`config.mk`:
```
export PLATFORM = ihp-sg13g2
export DESIGN_NAME = fir_avmm_csr_flat
export DESIGN_NICKNAME = d
export VERILOG_FILES = /design/src/rtl/fir_avmm_csr_if.sv /design/src/rtl/fir_avmm_csr.sv /design/src/flat_wrapper.sv
export SDC_FILE = /design/constraint.sdc
export NUM_CORES = 2
export LEC_CHECK = 0
export ABC_CLOCK_PERIOD_IN_PS = 1530
export BUFFER_PORTS_ARGS = -buffer_cell sg13g2_buf_4
export CORE_MARGIN = 18
export CORE_UTILIZATION = 55
export CTS_CLUSTER_DIAMETER = 60
export DETAILED_ROUTE_END_ITERATION = 8
export PLACE_DENSITY = 0.77
export SYNTH_ARGS = -nofsm -noshare
export SYNTH_HDL_FRONTEND = slang
export SYNTH_SLANG_ARGS = --single-unit
```
`constraint.sdc`:
```
create_clock -name clk -period 1.53 [get_ports clk]
set_input_delay 0.306 -clock clk [delete_from_list [all_inputs] [get_ports clk]]
set_output_delay 0.306 -clock clk [all_outputs]
set_load 0.05 [all_outputs]
```
`src/rtl/fir_avmm_csr_if.sv`:
```
// Avalon-MM bus bundle between the mm_bridge master and the FIR CSR responder.
interface fir_avmm_csr_if;
  logic [9:0]  avs_address;
  logic        avs_read;
  logic        avs_write;
  logic [31:0] avs_writedata;
  logic [3:0]  avs_byteenable;
  logic        avs_burstcount;
  logic        avs_debugaccess;
  logic        avs_waitrequest;
  logic [31:0] avs_readdata;
  logic        avs_readdatavalid;

  modport master (
    output avs_address,
    output avs_read,
    output avs_write,
    output avs_writedata,
    output avs_byteenable,
    output avs_burstcount,
    output avs_debugaccess,
    input  avs_waitrequest,
    input  avs_readdata,
    input  avs_readdatavalid
  );

  modport slave (
    input  avs_address,
    input  avs_read,
    input  avs_write,
    input  avs_writedata,
    input  avs_byteenable,
    input  avs_burstcount,
    input  avs_debugaccess,
    output avs_waitrequest,
    output avs_readdata,
    output avs_readdatavalid
  );
endinterface

```
`src/rtl/fir_avmm_csr.sv`:
```
// FIR control/status registers with a shadow coefficient bank that software fills and
// commits into the active bank read by the datapath. Fixed 2-cycle read latency.
module fir_avmm_csr #(
  parameter int unsigned NUM_TAPS = 32,
  parameter int unsigned COEF_W   = 16
) (
  input  logic              clk,
  input  logic              reset_n,
  fir_avmm_csr_if.slave     avs,
  output logic              fir_enable,
  input  logic [5:0]        coef_rd_idx,
  output logic [COEF_W-1:0] coef_rd_data,
  output logic              coef_update_done
);

  typedef enum logic [0:0] {StIdle, StCopy} state_e;

  localparam logic [6:0] NumTaps7 = 7'(NUM_TAPS);
  localparam logic [5:0] LastIdx  = 6'(NUM_TAPS - 1);
  localparam logic [7:0] NumTaps8 = 8'(NUM_TAPS);

  state_e            state_q, state_d;
  logic [5:0]        idx_q, idx_d;
  logic              enable_q, enable_d;
  logic [31:0]       scratch_q, scratch_d;
  logic [15:0]       commit_cnt_q, commit_cnt_d;
  logic [COEF_W-1:0] shadow_q [NUM_TAPS];
  logic [COEF_W-1:0] shadow_d [NUM_TAPS];
  logic [COEF_W-1:0] active_q [NUM_TAPS];
  logic [COEF_W-1:0] active_d [NUM_TAPS];
  logic              rd1_valid_q, rd1_valid_d;
  logic [31:0]       rd1_data_q, rd1_data_d;
  logic              rd2_valid_q;
  logic [31:0]       rd2_data_q;
  logic [COEF_W-1:0] coef_rd_data_q, coef_rd_data_d;

  logic [7:0]        word_idx;
  logic [5:0]        coef_k;
  logic              is_ctrl, is_status, is_scratch, is_coef_region, coef_hit;
  logic              copy_busy, wait_req, wr_en, rd_en, commit_req;
  logic [31:0]       be_mask;
  logic [31:0]       rd_mux;
  logic [COEF_W-1:0] shadow_sel;
  logic              done;
  logic              unused_sigs;

  // Address decode
  assign word_idx       = avs.avs_address[9:2];
  assign coef_k         = avs.avs_address[7:2];
  assign is_ctrl        = (word_idx == 8'd0);
  assign is_status      = (word_idx == 8'd1);
  assign is_scratch     = (word_idx == 8'd2);
  assign is_coef_region = (avs.avs_address[9:8] == 2'b01);
  assign coef_hit       = is_coef_region && ({1'b0, coef_k} < NumTaps7);

  assign copy_busy  = (state_q == StCopy);
  // Only coefficient writes stall, so the active bank never races a shadow update.
  assign wait_req   = avs.avs_write & copy_busy & is_coef_region;
  assign wr_en      = avs.avs_write & ~wait_req;
  assign rd_en      = avs.avs_read & ~avs.avs_write;
  assign commit_req = wr_en & is_ctrl & avs.avs_byteenable[0] & avs.avs_writedata[1];

  assign unused_sigs = ^{avs.avs_burstcount, avs.avs_debugaccess, avs.avs_address[1:0]};

  always_comb begin
    be_mask = '0;
    for (int b = 0; b < 4; b++) begin
      be_mask[8*b +: 8] = {8{avs.avs_byteenable[b]}};
    end
  end

  always_comb begin
    shadow_sel = '0;
    for (int k = 0; k < NUM_TAPS; k++) begin
      if (coef_k == 6'(k)) shadow_sel = shadow_q[k];
    end
  end

  always_comb begin
    rd_mux = '0;
    if (is_ctrl) begin
      rd_mux = {31'd0, enable_q};
    end else if (is_status) begin
      rd_mux = {commit_cnt_q, NumTaps8, 7'd0, copy_busy};
    end else if (is_scratch) begin
      rd_mux = scratch_q;
    end else if (coef_hit) begin
      rd_mux = 32'(shadow_sel);
    end
  end

  // Register writes
  always_comb begin
    enable_d  = enable_q;
    scratch_d = scratch_q;
    shadow_d  = shadow_q;
    if (wr_en) begin
      if (is_ctrl && avs.avs_byteenable[0]) enable_d = avs.avs_writedata[0];
      if (is_scratch) scratch_d = (scratch_q & ~be_mask) | (avs.avs_writedata & be_mask);
      if (coef_hit) begin
        for (int k = 0; k < NUM_TAPS; k++) begin
          if (coef_k == 6'(k)) begin
            shadow_d[k] = COEF_W'((32'(shadow_q[k]) & ~be_mask)
                                  | (avs.avs_writedata & be_mask));
          end
        end
      end
    end
  end

  // Commit FSM: one tap copied per cycle
  always_comb begin
    state_d      = state_q;
    idx_d        = idx_q;
    commit_cnt_d = commit_cnt_q;
    active_d     = active_q;
    done         = 1'b0;
    unique case (state_q)
      StIdle: begin
        if (commit_req) begin
          state_d      = StCopy;
          idx_d        = '0;
          commit_cnt_d = commit_cnt_q + 16'd1;
        end
      end
      StCopy: begin
        for (int k = 0; k < NUM_TAPS; k++) begin
          if (idx_q == 6'(k)) active_d[k] = shadow_q[k];
        end
        if (idx_q == LastIdx) begin
          state_d = StIdle;
          done    = 1'b1;
        end else begin
          idx_d = idx_q + 6'd1;
        end
      end
      default: state_d = StIdle;
    endcase
  end

  always_comb begin
    rd1_valid_d = rd_en;
    rd1_data_d  = rd_en ? rd_mux : '0;
  end

  always_comb begin
    coef_rd_data_d = '0;
    for (int k = 0; k < NUM_TAPS; k++) begin
      if (coef_rd_idx == 6'(k)) coef_rd_data_d = active_q[k];
    end
  end

  always_ff @(posedge clk or negedge reset_n) begin
    if (!reset_n) begin
      state_q        <= StIdle;
      idx_q          <= '0;
      enable_q       <= 1'b0;
      scratch_q      <= '0;
      commit_cnt_q   <= '0;
      shadow_q       <= '{default: '0};
      active_q       <= '{default: '0};
      rd1_valid_q    <= 1'b0;
      rd1_data_q     <= '0;
      rd2_valid_q    <= 1'b0;
      rd2_data_q     <= '0;
      coef_rd_data_q <= '0;
    end else begin
      state_q        <= state_d;
      idx_q          <= idx_d;
      enable_q       <= enable_d;
      scratch_q      <= scratch_d;
      commit_cnt_q   <= commit_cnt_d;
      shadow_q       <= shadow_d;
      active_q       <= active_d;
      rd1_valid_q    <= rd1_valid_d;
      rd1_data_q     <= rd1_data_d;
      rd2_valid_q    <= rd1_valid_q;
      rd2_data_q     <= rd1_data_q;
      coef_rd_data_q <= coef_rd_data_d;
    end
  end

  assign avs.avs_waitrequest   = wait_req;
  assign avs.avs_readdata      = rd2_data_q;
  assign avs.avs_readdatavalid = rd2_valid_q;
  assign fir_enable            = enable_q;
  assign coef_rd_data          = coef_rd_data_q;
  assign coef_update_done      = done;

endmodule

```
`src/flat_wrapper.sv`:
```
// flat-port wrapper written by rule: the top's interface ports become plain ports
module fir_avmm_csr_flat 
#(
  parameter int unsigned NUM_TAPS = 32,
  parameter int unsigned COEF_W   = 16
)
  (clk, reset_n, fir_enable, coef_rd_idx, coef_rd_data, coef_update_done, avs_avs_address, avs_avs_read, avs_avs_write, avs_avs_writedata, avs_avs_byteenable, avs_avs_burstcount, avs_avs_debugaccess, avs_avs_waitrequest, avs_avs_readdata, avs_avs_readdatavalid);
  fir_avmm_csr_if avs_i ();
  input  logic clk;
  input  logic reset_n;
  output logic fir_enable;
  input  logic [5:0] coef_rd_idx;
  output logic [COEF_W-1:0] coef_rd_data;
  output logic coef_update_done;
  input wire logic [$bits(avs_i.avs_address)-1:0] avs_avs_address;
  input wire logic [$bits(avs_i.avs_read)-1:0] avs_avs_read;
  input wire logic [$bits(avs_i.avs_write)-1:0] avs_avs_write;
  input wire logic [$bits(avs_i.avs_writedata)-1:0] avs_avs_writedata;
  input wire logic [$bits(avs_i.avs_byteenable)-1:0] avs_avs_byteenable;
  input wire logic [$bits(avs_i.avs_burstcount)-1:0] avs_avs_burstcount;
  input wire logic [$bits(avs_i.avs_debugaccess)-1:0] avs_avs_debugaccess;
  output wire logic [$bits(avs_i.avs_waitrequest)-1:0] avs_avs_waitrequest;
  output wire logic [$bits(avs_i.avs_readdata)-1:0] avs_avs_readdata;
  output wire logic [$bits(avs_i.avs_readdatavalid)-1:0] avs_avs_readdatavalid;
  assign avs_i.avs_address = avs_avs_address;
  assign avs_i.avs_read = avs_avs_read;
  assign avs_i.avs_write = avs_avs_write;
  assign avs_i.avs_writedata = avs_avs_writedata;
  assign avs_i.avs_byteenable = avs_avs_byteenable;
  assign avs_i.avs_burstcount = avs_avs_burstcount;
  assign avs_i.avs_debugaccess = avs_avs_debugaccess;
  assign avs_avs_waitrequest = avs_i.avs_waitrequest;
  assign avs_avs_readdata = avs_i.avs_readdata;
  assign avs_avs_readdatavalid = avs_i.avs_readdatavalid;
  fir_avmm_csr #(.NUM_TAPS(NUM_TAPS), .COEF_W(COEF_W)) u_core (.clk(clk), .reset_n(reset_n), .avs(avs_i), .fir_enable(fir_enable), .coef_rd_idx(coef_rd_idx), .coef_rd_data(coef_rd_data), .coef_update_done(coef_update_done));
endmodule
```
* After elaboration in Yosys (flattened, before gate mapping)
Cells that the tools add are included.
** Word-level totals
- Flip-flop bits (word level) :: 1162
- Input bits :: 58
- Output and inout bits :: 52
- Word-level logic and storage cells :: 404
** Operators by class
- $add $sub $neg :: 2
- Order comparisons :: 1
- Equality and inequality tests :: 98
- Mux-type cells :: 77
- Bitwise operators :: 78
- Reduce and logical (&&, ||, !) cells :: 74
** Operators with widths (count)
- $mux 16 :: 65
- $and 16x16->16 :: 32
- $or 16x16->16 :: 32
- $eq 6x5->1 const B :: 48
- $eq 6x4->1 const B :: 24
- $mux 32 :: 4
- $reduce_and 3->1 :: 32
- $eq 6x3->1 const B :: 12
- $reduce_and 2->1 :: 36
- $and 32x32->32 :: 2
- $eq 6x2->1 const B :: 6
- $not 32->32 :: 1
- $or 32x32->32 :: 1
- $eq 6x1->1 const B :: 3
- $logic_not 6->1 :: 3
- $add 16x1->16 const B :: 1
- $mux 6 :: 2
- $pmux 6 s2 :: 1
- $eq 8x1->1 const B :: 1
- $eq 8x2->1 const B :: 1
- $logic_not 8->1 :: 1
- $and 1x1->1 :: 7
- $add 6x1->6 const B :: 1
- $lt 6x6->1 const B :: 1
- other kinds (7) :: 13

* Logic depth before layout (Yosys ltp)
- Depth after elaboration :: 38
- Gate-level depth with buffers :: 11
- Depth with buffers taken out :: 6

* Worst setup path before layout
OpenSTA, ideal clock, no wires.
- Path type :: input port to flip-flop
- Start point :: in avs_avs_address[7]
- End point :: reg u_core.commit_cnt_q[15]
- Setup time :: 0.122 ns
- Arrival time :: 1.447 ns
- Data required time :: 1.408 ns
- Slack :: -0.039 ns
- Stages on the path :: 10
- Path buffers :: 4
- Cells stage by stage :: buf_2 buf_4 nor4_1 and4_1 buf_8 and4_1 buf_8 nand4_1 or2_1 xnor2_1
** On the way
- Cells in the longest elaborated chain, start to end :: 5
** RTL lines
- start: declaration :: RTL line flat_wrapper.sv:15 : input wire logic [$bits(avs_i.avs_address)-1:0] avs_avs_address;
- $logic_not 8->1 :: RTL line fir_avmm_csr.sv:50 : assign is_ctrl = (word_idx == 8'd0);
- $and 1x1->1 (3 in series) :: RTL line fir_avmm_csr.sv:61 : assign commit_req = wr_en & is_ctrl & avs.avs_byteenable[0] & avs.avs_writedata[1];
- $reduce_and 2->1 (no source line)
- end signal: assignment :: RTL line fir_avmm_csr.sv:172 : commit_cnt_q <= commit_cnt_d;
- end: declaration :: RTL line fir_avmm_csr.sv:26 : logic [15:0] commit_cnt_q, commit_cnt_d;
Every way passes these cells.
A chain may end at the register's enable or synchronous reset.

* Final worst setup path
- Start point :: in avs_avs_address[7]
- End point :: reg u_core.rd1_data_q[11]
** On the way
- Cells in the longest elaborated chain, start to end :: 38
- Elaborated cells between the ends (all ways) :: 74
- Those cells by class :: order compare: 1; eq/ne: 33; mux: 37; reduce/logical: 3
** RTL lines
- $logic_not 6->1 :: RTL line fir_avmm_csr.sv:75 : if (coef_k == 6'(k)) shadow_sel = shadow_q[k];
- $mux 16 (32 in series) :: RTL line fir_avmm_csr.sv:75
- $mux 16 :: RTL line fir_avmm_csr.sv:87 : end else if (coef_hit) begin
- $mux 32 :: RTL line fir_avmm_csr.sv:85 : end else if (is_scratch) begin
- $mux 32 :: RTL line fir_avmm_csr.sv:83 : end else if (is_status) begin
- $mux 32 * :: RTL line fir_avmm_csr.sv:81 : if (is_ctrl) begin
- $mux 32 * :: RTL line fir_avmm_csr.sv:143 : rd1_data_d = rd_en ? rd_mux : '0;
- named net u_core.rd1_data_d[11] :: RTL line fir_avmm_csr.sv:32 : logic [31:0] rd1_data_q, rd1_data_d;
- end signal: assignment :: RTL line fir_avmm_csr.sv:176 : rd1_data_q <= rd1_data_d;
- end: declaration :: RTL line fir_avmm_csr.sv:32
Mark *: on every way through the listed nets, which the timed path passes. The rest lies on a longest branch.

==> impl_metrics.tcl <==
set metrics [dict create \
    min_period_over_period_pct 108 \
    p_clk_share_pct 39.6 \
    die_width_um 444 \
    whs_ns 0.0868 \
    pwr-share-comb_pct 5.8 \
    start_kind "input pin" \
    status "complete, but fails checks" \
    drc 0 \
    ys_seq_elements 1162 \
    ant_nets 0 \
    wl_metal2_mm 115 \
    initial_utilization_pct 55.5 \
    rsz0062_at_grt "true" \
    grt_pass1_vias 38372 \
    hold_viol 0 \
    synth_nets 3830 \
    switching_power_mw 12.4 \
    htree_levels 5 \
    power.total_mw 75.7 \
    multiInputGateArea_um2 31000 \
    power_leakage_nw 4400 \
    endpoint_kind "flop" \
    die_area_um2 197000 \
    seqCellArea_um2 56900 \
    insertion_delay_ns 0.42 \
    fillerInstances 6654 \
    yosysWarnings 1 \
    first_iter_violations 4990 \
    grt_max_degree 17 \
    tightest_slew_ns 0.430 \
    slew_headroom_pct 82.8 \
    powerDensity_nw_per_um2 680 \
    viasPerCell 8.51 \
    grt_usage_pct 18.6 \
    drt_pass1_iterations 6 \
    place_ws_ns -0.666 \
    synth.avg_cell_area_um2 24.3 \
    clkSinkCount 1162 \
    yosysTopAreaCellShare_pct 62.2 \
    crit_top_cell "buf_2" \
    clkTransAtPathRegs_ns 0.02 \
    syn_to_final_growth_pct 21.6 \
    postLayoutSetupSlackWorst_ns -0.130 \
    cp_slowest_cell "nor4_1" \
    cts_buffers 199 \
    place_hpwl_mm 223 \
    cp_slowest_stage_delay_ns 0.30 \
    grt_antenna_before_repair 1 \
    cts_tree "built" \
    cp.required_ns 1.83 \
    portBuffers 105 \
    cts_root_buffer "buf_16" \
    wl_metal3_mm 136 \
    num_rows 107 \
    final-setup-viol-count 73 \
    metal4_length_mm 35.0 \
    synth.distinct_cells 33 \
    vias 40251 \
    peakVddDrop_v 0.0105 \
    crit_fanout 8 \
    grt_pass1_wl_mm 390 \
    violations "max-fanout violations, negative setup slack" \
    taps 0 \
    netlist_instances 3772 \
    final_nets 4764 \
    core_area_um2 165000 \
    syn_area_um2 91600 \
    routabilityCongestion 0.658 \
    skew_ns 0.0107 \
    p_int_mw 63.3 \
    power_frac_seq_pct 54.6 \
    crit_chain "buf_4 > buf_1 > nor2_1 > and2_1 > buf_2 > a22oi_1 > nand4_1 > nor4_1 > buf_2 > o21ai_1" \
    die_h_um 444 \
    cap_violations 0 \
    swShare_pct 16.4 \
    synth_ff_type "dfrbpq_1" \
    finalCriticalPeriod_ns 1.66 \
    fmaxAchievable_ghz 0.602 \
    hp-class "input pin to flop" \
    synth.largest_area_cell "dfrbpq_1" \
    final_layout_size_suffix_gt1_share_pct 19.5 \
    arrival_ns 1.96 \
    synth_common_cells "dfrbpq_1, mux2_1, a22oi_1, buf_2, buf_1" \
    drv_fanout 1 \
    gr-total-overflow 0 \
    crit_type "input pin to flop" \
    io_pins 110 \
    clk_path_buf_depth 4 \
    drt-total-wl_mm 291 \
    slew_violations 0 \
    wl_per_cell_um 61.4 \
    ys_top_cells_by_area "dfrbpq_1, mux2_1, a22oi_1" \
    yosysMostFrequentCell "dfrbpq_1" \
    seq_area_frac_synth_pct 62.2 \
]
==> state kept, by name (all words and copies together), names as in the netlist <==
| name | cells |
|---|---|
| u_core.active_q | 512 |
| u_core.avs.avs_readdata | 32 |
| u_core.avs.avs_readdatavalid | 1 |
| u_core.coef_rd_data | 16 |
| u_core.commit_cnt_q | 16 |
| u_core.copy_busy | 1 |
| u_core.fir_enable | 1 |
| u_core.idx_q | 6 |
| u_core.rd1_data_q | 32 |
| u_core.rd1_valid_q | 1 |
| u_core.scratch_q | 32 |
| u_core.shadow_q | 512 |
==> power groups by stage <==
| stage | registers [mW] | logic [mW] | clock network [mW] |
|---|---|---|---|
| detailed placement | 41.7 | 4.00 | 0 |
| global route | 41.3 | 4.43 | 30.7 |
| finish | 41.4 | 4.36 | 30.0 |
| global placement | 41.7 | 3.94 | 0 |
| floorplan | 41.7 | 1.92 | 0 |
| CTS | 41.4 | 4.12 | 29.6 |
==> through the flow <==
stage / std cells / utilization [%] / TNS (ns) / area [µm²]
after floorplan: 3772 / - / -0.0138 / 91600
after global placement: 4470 / 61.3 / -110.41 / 101000
after detailed placement: 4476 / 61.3 / -132.85 / 101000
after CTS: 4724 / 67.4 / -0.0186 / 111000
after global routing: 4730 / 67.6 / -4.09 / 111000
final: 4731 / 67.6 / -1.60 / 111000
==> what timing repair did <==
item                                    4_1_cts  5_1_grt
setup buffers                                11        7
endpoints found under the setup margin       97       72
pin swaps                                     5        5
hold endpoints to repair                     12        0
hold buffers                                 12        0
resized for setup                            16       26
cloned                                        0        0
==> worst paths after layout <==
| kind | slack, ns | cells past startpoint | from | end |
|---|---|---|---|---|
| worst max-delay path | -0.13 | 10 | avs_avs_address[7] | u_core.rd1_data_q[11] |
| worst min-delay path | 0.09 | 2 | avs_avs_writedata[27] | u_core.scratch_q[27] |
| worst max register to register | -0.04 | 11 | u_core.idx_q[1] | u_core.active_q[265] |
| worst min register to register | 0.19 | 0 | u_core.rd1_data_q[29] | u_core.avs.avs_readdata[29] |
| max in group asynchronous | 0.50 | 6 | reset_n | u_core.active_q[111] |
| min in group asynchronous | 0.28 | 2 | reset_n | u_core.shadow_q[291] |
==> metal layers <==
metal | vias up | part of all wire (%) | global-route usage [%]
Metal1 | 16774 | - | -
Metal2 | 19540 | 40 | 39.3
Metal3 | 3537 | 47 | 31.7
Metal4 | 400 | 12 | 3.55
Metal5 | - | 1.7 | 0.614
==> worst max-delay path: cells and delay by family <==
kind	cells	cell delay, ns
buf+inv	4	0.63
simple gates	4	0.76
compound gates	2	0.26
==> logic make-up after synthesis <==
group / count (synthesis) / synth area share [%]
buffers and inverters: 420 / 4.06
AOI/OAI and AO/OA: 534 / 6.27
DFF: 1162 / 62.2
and+or+nand+nor: 553 / 5.66
xor gates and xnor gates: 16 / 0.254
muxes: 1087 / 21.6
==> cell usage in the layout (no fill, tap or decap), types with 4 or more instances in the layout <==
cell,Yosys,final
buf_1,146,461
a21oi_1,14,14
nor4_1,15,11
mux2_1,1086,1086
buf_4,30,277
nand3_1,30,30
nand2_1,136,134
nor3_2,14,21
buf_2,222,230
nand4_1,127,127
and3_1,4,4
xor2_1,7,7
or2_1,5,5
buf_8,5,148
dfrbpq_1,1162,1160
nor3_1,37,30
nor2b_1,18,18
nand3b_1,7,7
nor4_2,2,6
o21ai_1,23,23
and4_1,8,6
buf_16,0,222
a22oi_1,494,494
or4_1,17,17
nor2_1,85,84
dlygate4sd3_1,0,12
inv_1,17,22
and2_1,19,18
xnor2_1,9,9
nand2b_1,27,26
==> area by class of cell <==
cell class              count  share of cell area (%)
inverters                  17                  0.0880
repair buffers           1136                    12.2
multi-input cells        2190                    27.9
diodes                      1                 0.00489
clock inverters            11                  0.0684
flip-flops and latches   1162                    51.1
clock buffers             214                    8.64
Power figures use the tool's default switching activity.
